## config.mk

```make
export PLATFORM = asap7
export DESIGN_NAME = sccb_config_sequencer
export DESIGN_NICKNAME = d
export VERILOG_FILES = /design/src/rtl/sccb_config_sequencer_pkg.sv /design/src/rtl/sccb_config_sequencer_rom.sv /design/src/rtl/sccb_config_sequencer.sv
export SDC_FILE = /design/constraint.sdc
export NUM_CORES = 1
export LEC_CHECK = 0
export ABC_CLOCK_PERIOD_IN_PS = 1275
export BUFFER_PORTS_ARGS = -buffer_cell BUFx2_ASAP7_75t_R
export CAP_MARGIN = 40
export CELL_PAD_IN_SITES_DETAIL_PLACEMENT = 1
export CELL_PAD_IN_SITES_GLOBAL_PLACEMENT = 1
export CORE_MARGIN = 1
export CORE_UTILIZATION = 40
export CORNER = WC
export CTS_BUF_LIST = BUFx8_ASAP7_75t_R
export DETAILED_ROUTE_END_ITERATION = 12
export PLACE_DENSITY_LB_ADDON = 0.15
export SYNTH_ARGS = -nofsm -noshare
export SYNTH_HDL_FRONTEND = slang
export SYNTH_SLANG_ARGS = --single-unit
```

## constraint.sdc

```tcl
# times in ps, capacitances in fF
create_clock -name CLK -period 1275 [get_ports CLK]
set_input_delay 63.75 -clock CLK [delete_from_list [all_inputs] [get_ports CLK]]
set_output_delay 63.75 -clock CLK [all_outputs]
set_load 5 [all_outputs]
```

## src/rtl/sccb_config_sequencer_pkg.sv

```systemverilog
// Shared types and constants for the OV7670 SCCB configuration sequencer:
// FSM states, frame/phase positions, delay marker and register addresses.
package sccb_config_sequencer_pkg;

    typedef enum logic [3:0] {
        ST_IDLE,
        ST_LOAD,
        ST_WAIT,
        ST_START_C,
        ST_BITS,
        ST_STOP_C,
        ST_GAP,
        ST_FIN,
        ST_ERR
    } state_t;

    localparam int FRAME_BITS = 27;
    localparam int PHASE_BITS = 9;

    localparam logic [1:0] QTR_0 = 2'd0;
    localparam logic [1:0] QTR_1 = 2'd1;
    localparam logic [1:0] QTR_2 = 2'd2;
    localparam logic [1:0] QTR_3 = 2'd3;

    localparam logic [7:0] DELAY_MARKER = 8'hFF;

    localparam logic [7:0] REG_COM7   = 8'h12;
    localparam logic [7:0] REG_COM15  = 8'h40;
    localparam logic [7:0] REG_RGB444 = 8'h8C;
    localparam logic [7:0] REG_CLKRC  = 8'h11;

    // The 9th bit of each 9-bit phase is the slave's don't-care/ACK slot.
    function automatic logic is_ack_bit(input logic [4:0] bit_idx);
        return (bit_idx == 5'(PHASE_BITS - 1)) ||
               (bit_idx == 5'(2 * PHASE_BITS - 1)) ||
               (bit_idx == 5'(3 * PHASE_BITS - 1));
    endfunction

endpackage

```

## src/rtl/sccb_config_sequencer_rom.sv

```systemverilog
// OV7670 register ROM: index -> {addr, data}; addr 8'hFF marks a settle delay.
// Soft reset first, then RGB444 output at QCIF resolution.
module ov7670_reg_rom
    import sccb_config_sequencer_pkg::*;
(
    input  logic [7:0] index_i,
    output logic [7:0] addr_o,
    output logic [7:0] data_o
);

    always_comb begin
        addr_o = DELAY_MARKER;
        data_o = 8'h00;
        case (index_i)
            8'd0:  begin addr_o = REG_COM7;   data_o = 8'h80; end
            8'd1:  begin addr_o = DELAY_MARKER; data_o = 8'h00; end
            8'd2:  begin addr_o = REG_RGB444; data_o = 8'h02; end
            8'd3:  begin addr_o = REG_COM7;   data_o = 8'h0C; end
            8'd4:  begin addr_o = REG_COM15;  data_o = 8'hD0; end
            8'd5:  begin addr_o = REG_CLKRC;  data_o = 8'h01; end
            8'd6:  begin addr_o = 8'h3A;      data_o = 8'h04; end
            8'd7:  begin addr_o = 8'h0C;      data_o = 8'h0C; end
            8'd8:  begin addr_o = 8'h3E;      data_o = 8'h11; end
            8'd9:  begin addr_o = 8'h72;      data_o = 8'h11; end
            8'd10: begin addr_o = 8'h73;      data_o = 8'hF1; end
            8'd11: begin addr_o = 8'h70;      data_o = 8'h3A; end
            8'd12: begin addr_o = 8'h71;      data_o = 8'h35; end
            8'd13: begin addr_o = 8'hA2;      data_o = 8'h02; end
            8'd14: begin addr_o = 8'h13;      data_o = 8'hE7; end
            default: begin addr_o = DELAY_MARKER; data_o = 8'h00; end
        endcase
    end

endmodule

```

## src/rtl/sccb_config_sequencer.sv

```systemverilog
// Walks the OV7670 register ROM and issues one 3-phase SCCB write per entry.
// Define SCCB_ACK_CHECK_EN to abort into ERROR when a 9th-bit sample reads 1.
module sccb_config_sequencer
    import sccb_config_sequencer_pkg::*;
#(
    parameter int         QTR_DIV      = 63,
    parameter int         NUM_REGS     = 16,
    parameter logic [7:0] DEV_ADDR     = 8'h42,
    parameter int         DELAY_CYCLES = 25000,
    parameter int         GAP_QTRS     = 4
) (
    input  logic       CLK,
    input  logic       RESET,
    input  logic       START,
    input  logic       SIOD_IN,
    output logic       SIOC,
    output logic       SIOD_OUT,
    output logic       SIOD_OE,
    output logic       BUSY,
    output logic       DONE,
    output logic       ERROR,
    output logic [7:0] REG_INDEX
);

    localparam int DIV_W = $clog2(QTR_DIV + 1);
    localparam int CNT_W = $clog2(DELAY_CYCLES + GAP_QTRS + 1);

    state_t                  state_q, state_d;
    logic [DIV_W-1:0]        div_q, div_d;
    logic [1:0]              qtr_q, qtr_d;
    logic [4:0]              bit_q, bit_d;
    logic [CNT_W-1:0]        cnt_q, cnt_d;
    logic [8:0]              idx_q, idx_d;
    logic [FRAME_BITS-1:0]   sh_q, sh_d;
    logic                    busy_q, busy_d;
    logic                    done_q, done_d;
    logic                    tick;
    logic [7:0]              rom_addr, rom_data;

`ifdef SCCB_ACK_CHECK_EN
    logic                    err_q, err_d;
    logic                    nack_q, nack_d;
`else
    logic                    siod_in_unused;
    assign siod_in_unused = SIOD_IN;
`endif

    ov7670_reg_rom u_rom (
        .index_i (idx_q[7:0]),
        .addr_o  (rom_addr),
        .data_o  (rom_data)
    );

    assign tick = (div_q == DIV_W'(QTR_DIV - 1));

    always_comb begin
        state_d = state_q;
        div_d   = '0;
        qtr_d   = qtr_q;
        bit_d   = bit_q;
        cnt_d   = cnt_q;
        idx_d   = idx_q;
        sh_d    = sh_q;
        busy_d  = busy_q;
        done_d  = done_q;
`ifdef SCCB_ACK_CHECK_EN
        err_d   = err_q;
        nack_d  = nack_q;
`endif
        if (state_q inside {ST_START_C, ST_BITS, ST_STOP_C, ST_GAP})
            div_d = tick ? '0 : div_q + DIV_W'(1);

        case (state_q)
            ST_IDLE, ST_FIN, ST_ERR: begin
                if (state_q == ST_FIN)
                    state_d = ST_IDLE;
                if (START) begin
                    state_d = ST_LOAD;
                    busy_d  = 1'b1;
                    done_d  = 1'b0;
                    idx_d   = '0;
`ifdef SCCB_ACK_CHECK_EN
                    err_d   = 1'b0;
`endif
                end
            end
            ST_LOAD: begin
                qtr_d = QTR_0;
                bit_d = '0;
                cnt_d = '0;
`ifdef SCCB_ACK_CHECK_EN
                nack_d = 1'b0;
`endif
                if (idx_q == 9'(NUM_REGS)) begin
                    state_d = ST_FIN;
                    busy_d  = 1'b0;
                    done_d  = 1'b1;
                end else if (rom_addr == DELAY_MARKER) begin
                    state_d = ST_WAIT;
                end else begin
                    sh_d    = {DEV_ADDR, 1'b1, rom_addr, 1'b1, rom_data, 1'b1};
                    state_d = ST_START_C;
                end
            end
            ST_WAIT: begin
                if (cnt_q == CNT_W'(DELAY_CYCLES - 1)) begin
                    idx_d   = idx_q + 9'd1;
                    state_d = ST_LOAD;
                end else begin
                    cnt_d = cnt_q + CNT_W'(1);
                end
            end
            ST_START_C: begin
                if (tick) begin
                    qtr_d = qtr_q + 2'd1;
                    if (qtr_q == QTR_2) begin
                        qtr_d   = QTR_0;
                        state_d = ST_BITS;
                    end
                end
            end
            ST_BITS: begin
                if (tick) begin
                    qtr_d = qtr_q + 2'd1;
                    if (qtr_q == QTR_3) begin
`ifdef SCCB_ACK_CHECK_EN
                        if (is_ack_bit(bit_q) && SIOD_IN)
                            nack_d = 1'b1;
`endif
                        sh_d  = {sh_q[FRAME_BITS-2:0], 1'b0};
                        bit_d = bit_q + 5'd1;
                        if (bit_q == 5'(FRAME_BITS - 1)) begin
                            bit_d   = '0;
                            state_d = ST_STOP_C;
                        end
                    end
                end
            end
            ST_STOP_C: begin
                if (tick) begin
                    qtr_d = qtr_q + 2'd1;
                    if (qtr_q == QTR_2) begin
                        qtr_d   = QTR_0;
                        cnt_d   = '0;
                        idx_d   = idx_q + 9'd1;
                        state_d = ST_GAP;
`ifdef SCCB_ACK_CHECK_EN
                        // A failed write leaves REG_INDEX on the offending entry.
                        if (nack_q) begin
                            idx_d   = idx_q;
                            state_d = ST_ERR;
                            err_d   = 1'b1;
                            busy_d  = 1'b0;
                        end
`endif
                    end
                end
            end
            ST_GAP: begin
                if (tick) begin
                    cnt_d = cnt_q + CNT_W'(1);
                    if (cnt_q == CNT_W'(GAP_QTRS - 1))
                        state_d = ST_LOAD;
                end
            end
            default: state_d = ST_IDLE;
        endcase
    end

    always_ff @(posedge CLK) begin
        if (RESET) begin
            state_q <= ST_IDLE;
            div_q   <= '0;
            qtr_q   <= QTR_0;
            bit_q   <= '0;
            cnt_q   <= '0;
            idx_q   <= '0;
            busy_q  <= 1'b0;
            done_q  <= 1'b0;
`ifdef SCCB_ACK_CHECK_EN
            err_q   <= 1'b0;
            nack_q  <= 1'b0;
`endif
        end else begin
            state_q <= state_d;
            div_q   <= div_d;
            qtr_q   <= qtr_d;
            bit_q   <= bit_d;
            cnt_q   <= cnt_d;
            idx_q   <= idx_d;
            busy_q  <= busy_d;
            done_q  <= done_d;
`ifdef SCCB_ACK_CHECK_EN
            err_q   <= err_d;
            nack_q  <= nack_d;
`endif
        end
    end

    // Frame shifter is only read in BITS after LOAD fills it, so it needs no reset.
    always_ff @(posedge CLK) begin
        sh_q <= sh_d;
    end

    always_comb begin
        SIOC     = 1'b1;
        SIOD_OUT = 1'b1;
        SIOD_OE  = 1'b1;
        case (state_q)
            ST_START_C: begin
                SIOC     = (qtr_q != QTR_2);
                SIOD_OUT = (qtr_q == QTR_0);
            end
            ST_BITS: begin
                SIOC     = qtr_q[1];
                SIOD_OUT = sh_q[FRAME_BITS-1];
                SIOD_OE  = !is_ack_bit(bit_q);
            end
            ST_STOP_C: begin
                SIOC     = (qtr_q != QTR_0);
                SIOD_OUT = (qtr_q == QTR_2);
            end
            default: ;
        endcase
    end

    assign BUSY      = busy_q;
    assign DONE      = done_q;
    assign REG_INDEX = idx_q[7:0];
`ifdef SCCB_ACK_CHECK_EN
    assign ERROR     = err_q;
`else
    assign ERROR     = 1'b0;
`endif

endmodule

```

==> metrics, run 1 <==
status=finished, final reports clean; Critical Path AT=766 ps; Post-CTS Setup Inserts=0; Final ANT Viol Nets=0; Lkg Pwr=around 860 nW; IO Pins=18; DR WL/cell=between 2 and 2.5 um; GPL Wtd Cong=around 0.53; critical path launch point type=flop; Syn. warnings=1; register area=around 25 um2; Final Hold Vio Count=0; n_diodes=0; WS Path Type=reg2reg; Initial DRC Count=150; Setup TNS Final=0 ps; commonest non-fill, non-tap cell in the layout=DFFHQNx1; number of max-cap violations=0; cts repair resizes=0; via count=approximately 4k; Power Dens Cells=between 2000 and 3000 nW/um2; syn nets=~490; Final Non-Filler Cells=around 570; die footprint=roughly 210 um2; critical path peak fanout=13; RSZ-0062 raised after global routing=no; dpl cells=around 550; Num CTS Buffers=9; Max VDD drop=729.6 uV; fmax=about 1400 MHz; area of the multi-input gates=between 30 and 40 um2; area grow syn2layout=5.335%; GR Util All Layers=0.06881; clock sink total=85; worst skew pair latency=79 ps; hpwl dp=812.7 um; First-pass DRT Iterations=4; period utilization=0.5542; # DRC=0; worst path required time=between 1000 and 1500 ps; Clock Path Buffers=2; # setup viols final=0; syn_area_per_cell=~0.13 um2; Final Max Tran Viols=0; Seq/Total Area, Yosys=0.3876; actual slew at the worst max-slew pin=between 200 and 250 ps; Hold WC Path Type=in2reg; number of fill cells in the layout=between 900 and 1k; first-pass GRT wire length=1.891 mm; fin nets=476; Die Span Y=around 15 um; CTS tree=built; Synth Cell Area=around 64 um2; Slew headroom=0.3059; Synth Instances=between 400 and 500; overall power consumption=about 0.20 mW; clock skew=~4.7 ps; final WL=approximately 1.1 mm; die width=between 10 and 15 um; GRT overflow=0; I/O Buffers=15; largest net degree at the start of global routing=27; CTS root buf=BUFx8; Rows=46; min cycle time layout=706.6 ps; Max H-tree Level=3; CP endpoint kind=flop; share of cells above drive strength 1=0.2815; #FFs+latches synth=85; Post-CTS Hold Buffers=0; CTS clock-pin slew for the worst setup and hold paths=~25 ps; core area=156.3 um2; vias in the first global route=between 3k and 4k; most frequent cells in the layout=85 x DFFHQNx1, 37 x OR3x1, 33 x AND3x1, 33 x AND2x2, 32 x INVx1; count of cell types in the netlist=39; Starting Density=0.4092; Via density=around 7.2
==> worst max-delay path: stages (launching register included) <==
cell      delay, ps
DFFHQNx1        140
INVx1            76
AND3x1           79
AOI211x1         48
OR5x1            80
AND2x2           49
INVx2            50
AND3x1           64
AND3x1           55
AO211x2          42
==> final cells by class <==
cell class                 instances  area share
timing repair buffer              16     0.01732
multi-input combinational        324      0.5158
clock inverter                     6     0.01017
sequential                        85      0.3680
tap                               92     0.03983
inverter                          35     0.02489
tie                                1   0.0006494
clock buffer                       9     0.02338
==> synth_stat cells (all sizes together) <==
cell type	n	area, um2
AND2	33	2.887
AND3	33	2.887
AND4	6	0.6124
AND5	5	0.5832
AO21	17	1.487
AO211	3	0.6998
AO22	1	0.1312
AO221	11	1.604
AO31	2	0.4666
AO32	2	0.2333
AOI21	20	2.333
AOI211	3	0.5249
BUF	36	2.697
DFFHQN	85	24.79
INV	35	1.677
MAJ	1	0.1312
NAND2	18	1.691
NOR2	23	2.012
NOR3	7	1.254
OA21	21	2.143
OA211	12	1.400
OA22	1	0.1458
OAI21	26	3.033
OAI22	1	0.1458
OR2	8	0.6998
OR3	37	3.237
OR4	12	1.239
OR5	5	0.5832
TIELO	1	0.04374
XNOR2	8	1.298
XOR2	8	1.283
==> worst paths after layout <==
| check | start | to | slack [ps] | depth (start not counted) |
|---|---|---|---|---|
| max reg2reg | state_q[1] | flop | 568 | 9 |
| min | RESET | state_q[2] | 54 | 2 |
| min reg2reg | sh_q[19] | sh_q[19] | 75 | 1 |
| max | state_q[1] | flop | 568 | 9 |
==> stage by stage <==
| step | hold WS, ps | setup WS, ps | cell area [um2] | util |
|---|---|---|---|---|
| 2_1_floorplan | 72.82 | 692.9 | 63.95 | - |
| 3_3_place_gp | 74.88 | 582.1 | 65.10 | 0.4166 |
| 3_5_place_dp | 75.49 | 575.4 | 65.10 | 0.4166 |
| 4_1_cts | 54.88 | 577.1 | 67.36 | 0.4311 |
| 5_1_grt | 56.69 | 549.3 | 67.36 | 0.4311 |
| 6_report | 54.41 | 568.4 | 67.36 | 0.4311 |
==> cell families (layout without fill, tap and decap cells) <==
kind of cell	after synthesis	in the layout	share of synthesized area
compound gates	120	120	0.2244
xor+xnor	16	16	0.04036
fa+ha+maj	1	1	0.002052
buf+inv	71	66	0.06840
flops	85	85	0.3876
other cells	1	1	0.0006840
simple gates	187	187	0.2766
==> per-layer routing <==
layer,wire length (um),vias to the layer above,GRT usage
M7,0,-,0
M4,50,25,0.01563
M2,523,2282,0.1661
M6,0,0,0
M5,28,0,0.02327
M3,543,111,0.1308
M1,-,1665,-
==> report_power, final <==
group / internal [mW] / leakage, nW / switching, mW
registers: 0.0832 / 230 / 0.0103
clock network: 0.0205 / 36.9 / 0.0227
logic: 0.0279 / 589 / 0.0353
total: 0.132 / 856 / 0.0683
(Power assumes the default switching activity.)
==> run 2: changes to the inputs <==
ABC_AREA = 1   (was not set)
ABC_CLOCK_PERIOD_IN_PS = 720   (was 1275)
clock period = 720 ps   (was 1275 ps; I/O delays follow)
==> run 2 against run 1 <==
Effect of this change:
- sequential power increased by 73%
- via count increased by 15%
- clock power increased by 91%
- wire length increased by 15%
- global-route usage increased by 0.078 points
- setup slack got worse by 510 ps
- combinational power increased to 2.8 times the previous value
- sequential cell count unchanged
- core utilization about the same
- die area increased by 12%
- non-clock buffer count increased by 10
- largest cell class unchanged
==> metrics, run 2 <==
Die Span Y=between 15 and 20 um; I/O Buffers=15; DR WL/cell=about 1.9 um; clock sink total=85; Lkg Pwr=~1000 nW; # DRC=0; worst path required time=~790 ps; Final Hold Vio Count=0; Synth Cell Area=about 73 um2; worst path bufs/invs=3; Via density=6.661; min cycle time layout=about 660 ps; async set-reset flop share out of synthesis=0; final core occ=0.4308; Setup TNS Final=0 ps; Clock Path Buffers=2; number of max-cap violations=0; Sw Ratio=0.3951; RSZ-0062 raised after global routing=no; commonest non-fill, non-tap cell in the layout=DFFHQNx1; NetSw=approximately 0.17 mW; GRT Max-Usage Layer=M2; Max H-tree Level=3; post-synth top area share=0.3414; status=finished, final reports clean; register area=between 20 and 25 um2; cell taking the most area after synthesis=DFFHQNx1; routing usage on M4=0.01337; largest net degree at the start of global routing=25; die width=between 15 and 20 um; Slew headroom=0.3749; Final ANT Viol Nets=0; n_diodes=0; GPL Wtd Cong=roughly 0.54; Num CTS Buffers=9; vias in the first global route=4,644; Seq/Total Area, Yosys=0.3414; critical path launch point type=flop; Rows=49; CTS root buf=BUFx8; kind of cell adding the most delay to the critical path=compound AO/OA/AOI/OAI gates; core area=177.2 um2; clock skew=5.272 ps; Final Max Tran Viols=0; area grow syn2layout=5.141%; Clock Power Share=0.196; Critical Path AT=~740 ps; first-pass GRT wire length=approximately 2.2 mm; IO Pins=18; Power Dens Cells=5508 nW/um2; top post-synthesis cells by area=DFFHQNx1 34%, NAND2x1 8.7%, OAI21x1 6.9%, AO21x1 6.9%, NOR2x1 5.5%; hpwl dp=1.017 mm; critical path peak fanout=10; crit-path max cell delay=129 ps; Syn. warnings=1; cts repair resizes=0; CP cell instances=NOR2x2, NAND2x2, INVx3, NOR2x2, INVx4, OAI21x1, OAI21x1, AOI21x1, NOR2x1, NAND2x1, INVx1, AO21x2; top post-synthesis cells by count=85 x DFFHQNx1, 72 x NAND2x1, 70 x INVx1; GRT overflow=0; sequential share of power=0.385; count of cell types in the netlist=40; Hold WC Path Type=in2reg; grt M2 use=0.1710; fin nets=~610; CTS tree=built; M3 usage=0.1344; Pint=approximately 0.25 mW; combinational power share=0.419; fmax=1511 MHz; final WL=1.322 mm; # setup viols final=0; Synth Flop Type=DFFHQNx1; Starting Density=0.4097; Max VDD drop=between 1500 and 2000 uV; syn nets=612; share of cells above drive strength 1=0.2096; CTS clock-pin slew for the worst setup and hold paths=26 ps; period utilization=0.9191; syn_area_per_cell=around 0.12 um2; number of fill cells in the layout=between 1k and 1.5k; #FFs+latches synth=85; actual slew at the worst max-slew pin=between 200 and 250 ps; most frequent cell after synthesis=DFFHQNx1; Initial DRC Count=50; First-pass DRT Iterations=4; CP endpoint kind=flop; cell with the largest stage delay on the worst path=DFFHQNx1; most frequent cells in the layout=85 x DFFHQNx1, 72 x NAND2x1, 70 x INVx1; WS Path Type=reg2reg; worst skew pair latency=78 ps; die footprint=roughly 240 um2; via count=~4.7k; area of the multi-input gates=roughly 41 um2; GR Util All Layers=0.06959; Synth Instances=608
-- run 2: changes by cell type after synthesis, moves of 8 or more --
cell and delta:
AND2x2 -10, NOR2x1 +23, INVx1 +39, AO221x1 -11
OR3x1 -18, AO21x1 +40, NAND3x1 +9, OAI21x1 +17
NAND2x1 +56, OA21x2 +8
-- run 2: metrics by stage --
stage	cell area [um2]	std cells	hold WS, ps	setup slack, ps	power, mW
floorplan	72.59	608	74.95	129.5	0.3274
global placement	73.75	687	84.91	67.01	0.3405
detailed placement	73.75	687	83.18	62.06	0.3428
CTS	76.25	703	0.1855	58.74	0.4231
global route	76.33	704	22.76	26.03	0.4367
finish	76.33	704	28.68	58.22	0.4204
-- run 2: logic make-up after synthesis --
group | synth area share
simple gates | 0.3035
buf+inv | 0.09962
xor+xnor | 0.004419
compound gates | 0.2505
flops | 0.3414
other cells | 0.0006025
-- run 2: what timing repair did --
action,CTS,global route
hold buffers,0,1
setup buffers,0,0
hold endpoints to repair,0,1
-- run 2: worst paths after layout --
check	depth (start not counted)	start	end	slack [ps]
worst max-delay path	12	state_q[0]	flop	58
worst min-delay path	3	RESET	state_q[1]	29
worst max register to register	12	state_q[0]	flop	58
worst min register to register	1	sh_q[0]	sh_q[0]	85
-- run 2: routing by layer --
layer,routed length [um],vias up
M6,0,0
M3,628,101
M1,-,1973
M4,47,17
M5,23,0
M2,622,2598
M7,0,-
-- run 2: layout make-up --
type | count | share of cell area
Multi-Input combinational cell | 402 | 0.5310
Tap cell | 98 | 0.03744
Clock buffer | 10 | 0.02292
Clock inverter | 6 | 0.009933
Tie cell | 1 | 0.0005731
Sequential cell | 85 | 0.3247
Inverter | 76 | 0.04814
Timing Repair Buffer | 26 | 0.02521
-- run 2: power by group through the flow --
| stage | clock [mW] | sequential, mW | combinational (mW) |
|---|---|---|---|
| 2_1_floorplan | 0 | 0.161 | 0.166 |
| 3_3_place_gp | 0 | 0.166 | 0.174 |
| 3_5_place_dp | 0 | 0.166 | 0.176 |
| 4_1_cts | 0.0840 | 0.162 | 0.177 |
| 5_1_grt | 0.0878 | 0.163 | 0.186 |
| 6_report | 0.0824 | 0.162 | 0.176 |
-- run 2: worst register-to-register path: cells and delay by family, from the launching register on --
family | cells | stage delay [ps]
DFF | 1 | 129
buffers and inverters | 3 | 71
and+or+nand+nor | 5 | 226
AOI/OAI and AO/OA | 4 | 232
==> run 3: changes to the inputs <==
RECOVER_POWER = 100   (was not set)
==> run 3 against run 2 <==
Effect of this change:
- clock power hardly changed
- sequential cell count stayed put
- power is 0.34% lower
- critical path depth is 1 higher
- fmax is 1.5% lower
- clock-buffer cell count stayed put
- die area stayed put
- largest cell class unchanged
==> metrics, run 3 (synthesis results as in run 2) <==
status=finished, final reports clean; via count=roughly 4.7k; Critical Path AT=slightly above 700 ps; grt M2 use=0.1710; hpwl dp=about 1.0 mm; Via density=6.665; fmax=1488 MHz; die footprint=239.4 um2; period utilization=0.9333; CTS tree=built; core area=177.2 um2; CTS root buf=BUFx8; CP endpoint kind=flop; Final Max Tran Viols=0; worst path required time=772 ps; Setup TNS Final=0 ps; reg2reg setup slack=approximately 48 ps; clock skew=a little over 5 ps; WS Path Type=reg2reg; IO Pins=18; vias in the first global route=~4.6k; Power Dens Cells=between 5000 and 6000 nW/um2; first-pass GRT wire length=about 2.2 mm; die width=15.47 um; # setup viols final=0; Max VDD drop=~1500 uV; n_diodes=0; GR Util All Layers=0.06959; Initial DRC Count=a little under 60; GRT Max-Usage Layer=M2; GPL Wtd Cong=0.5382; RSZ-0062 raised after global routing=no; GRT overflow=0; critical path peak fanout=13; routing usage on M4=0.01337; Slew headroom=0.3780; Hold WC Path Type=in2reg; final WL=roughly 1.3 mm; # DRC=0; Max H-tree Level=3; worst skew pair latency=78 ps; Final Hold Vio Count=0; clock sink total=between 80 and 90; critical path launch point type=flop; DR WL/cell=roughly 1.9 um; Lkg Pwr=979.2 nW; Starting Density=0.4097; Die Span Y=15.47 um; share of cells above drive strength 1=0.2079; I/O Buffers=15; number of max-cap violations=0; Num CTS Buffers=9; most frequent cells in the layout=85 x DFFHQNx1, 72 x NAND2x1, 70 x INVx1; commonest non-fill, non-tap cell in the layout=DFFHQNx1; fin nets=a little over 600; area grow syn2layout=5.041%; actual slew at the worst max-slew pin=199.1 ps; min cycle time layout=~670 ps; M3 usage=0.1344; First-pass DRT Iterations=3; final core occ=0.4304; Clock Path Buffers=2; CTS clock-pin slew for the worst setup and hold paths=26 ps; Rows=approximately 50; largest net degree at the start of global routing=25; Final ANT Viol Nets=0
-- run 3: worst paths after layout --
check / end / start / cells past startpoint
hold / removal: state_q[1] / RESET / 3
setup reg to reg: flop / state_q[0] / 13
setup / recovery: flop / state_q[0] / 13
hold reg to reg: sh_q[0] / sh_q[0] / 1
-- run 3: area by class of cell --
type	instances	area, um2
multi-input cells	402	40.47
clock buffers	10	1.750
tie cells	1	0.04374
inverters	76	3.674
clock inverters	6	0.7582
well taps	98	2.858
repair buffers	26	1.910
fillers	1161	100.9
flip-flops and latches	85	24.79
-- run 3: power breakdown --
| part | internal (mW) | switching [mW] |
|---|---|---|
| registers | 0.146 | 0.0162 |
| logic | 0.0665 | 0.107 |
| clock network | 0.0405 | 0.0416 |
| total | 0.253 | 0.165 |
-- run 3: critical path, cell delays in order, from the launching register on --
cell and delay [ps]:
DFFHQNx1 130, NOR2x2 50, NAND2x2 45, INVx3 24, NOR2x2 26, INVx4 19
OAI21x1 68, NOR2x1 71, NOR2x1 27, OAI21x1 30, BUFx3 75, INVx6 29
NAND3x1 22, NAND3x1 27
-- run 3: repair_timing --
item / 4_1_cts / 5_1_grt
endpoints found under the hold margin: 0 / 1
gates resized for setup: 0 / 0
setup buffers: 0 / 0
hold buffers: 0 / 1
-- run 3: stage by stage --
step / std cells / cell area (um2) / total power, mW / worst slack [ps] / hold slack, ps
3_5_place_dp: 687 / 73.75 / 0.3428 / 62.06 / 83.18
4_1_cts: 703 / 76.25 / 0.4231 / 58.74 / 0.1855
3_3_place_gp: 687 / 73.75 / 0.3405 / 67.01 / 84.91
2_1_floorplan: 608 / 72.59 / 0.3274 / 129.5 / 74.95
5_1_grt: 704 / 76.25 / 0.4355 / 20.92 / 22.76
6_report: 704 / 76.25 / 0.4190 / 48.01 / 27.34
-- run 3: routing by layer --
layer / wire length, um / part of all wire / vias to the layer above
M1: - / - / 1973
M2: 620 / 0.47 / 2604
M3: 628 / 0.48 / 98
M4: 50 / 0.038 / 17
M5: 23 / 0.017 / 0
M6: 0 / 0 / 0
M7: 0 / 0 / -
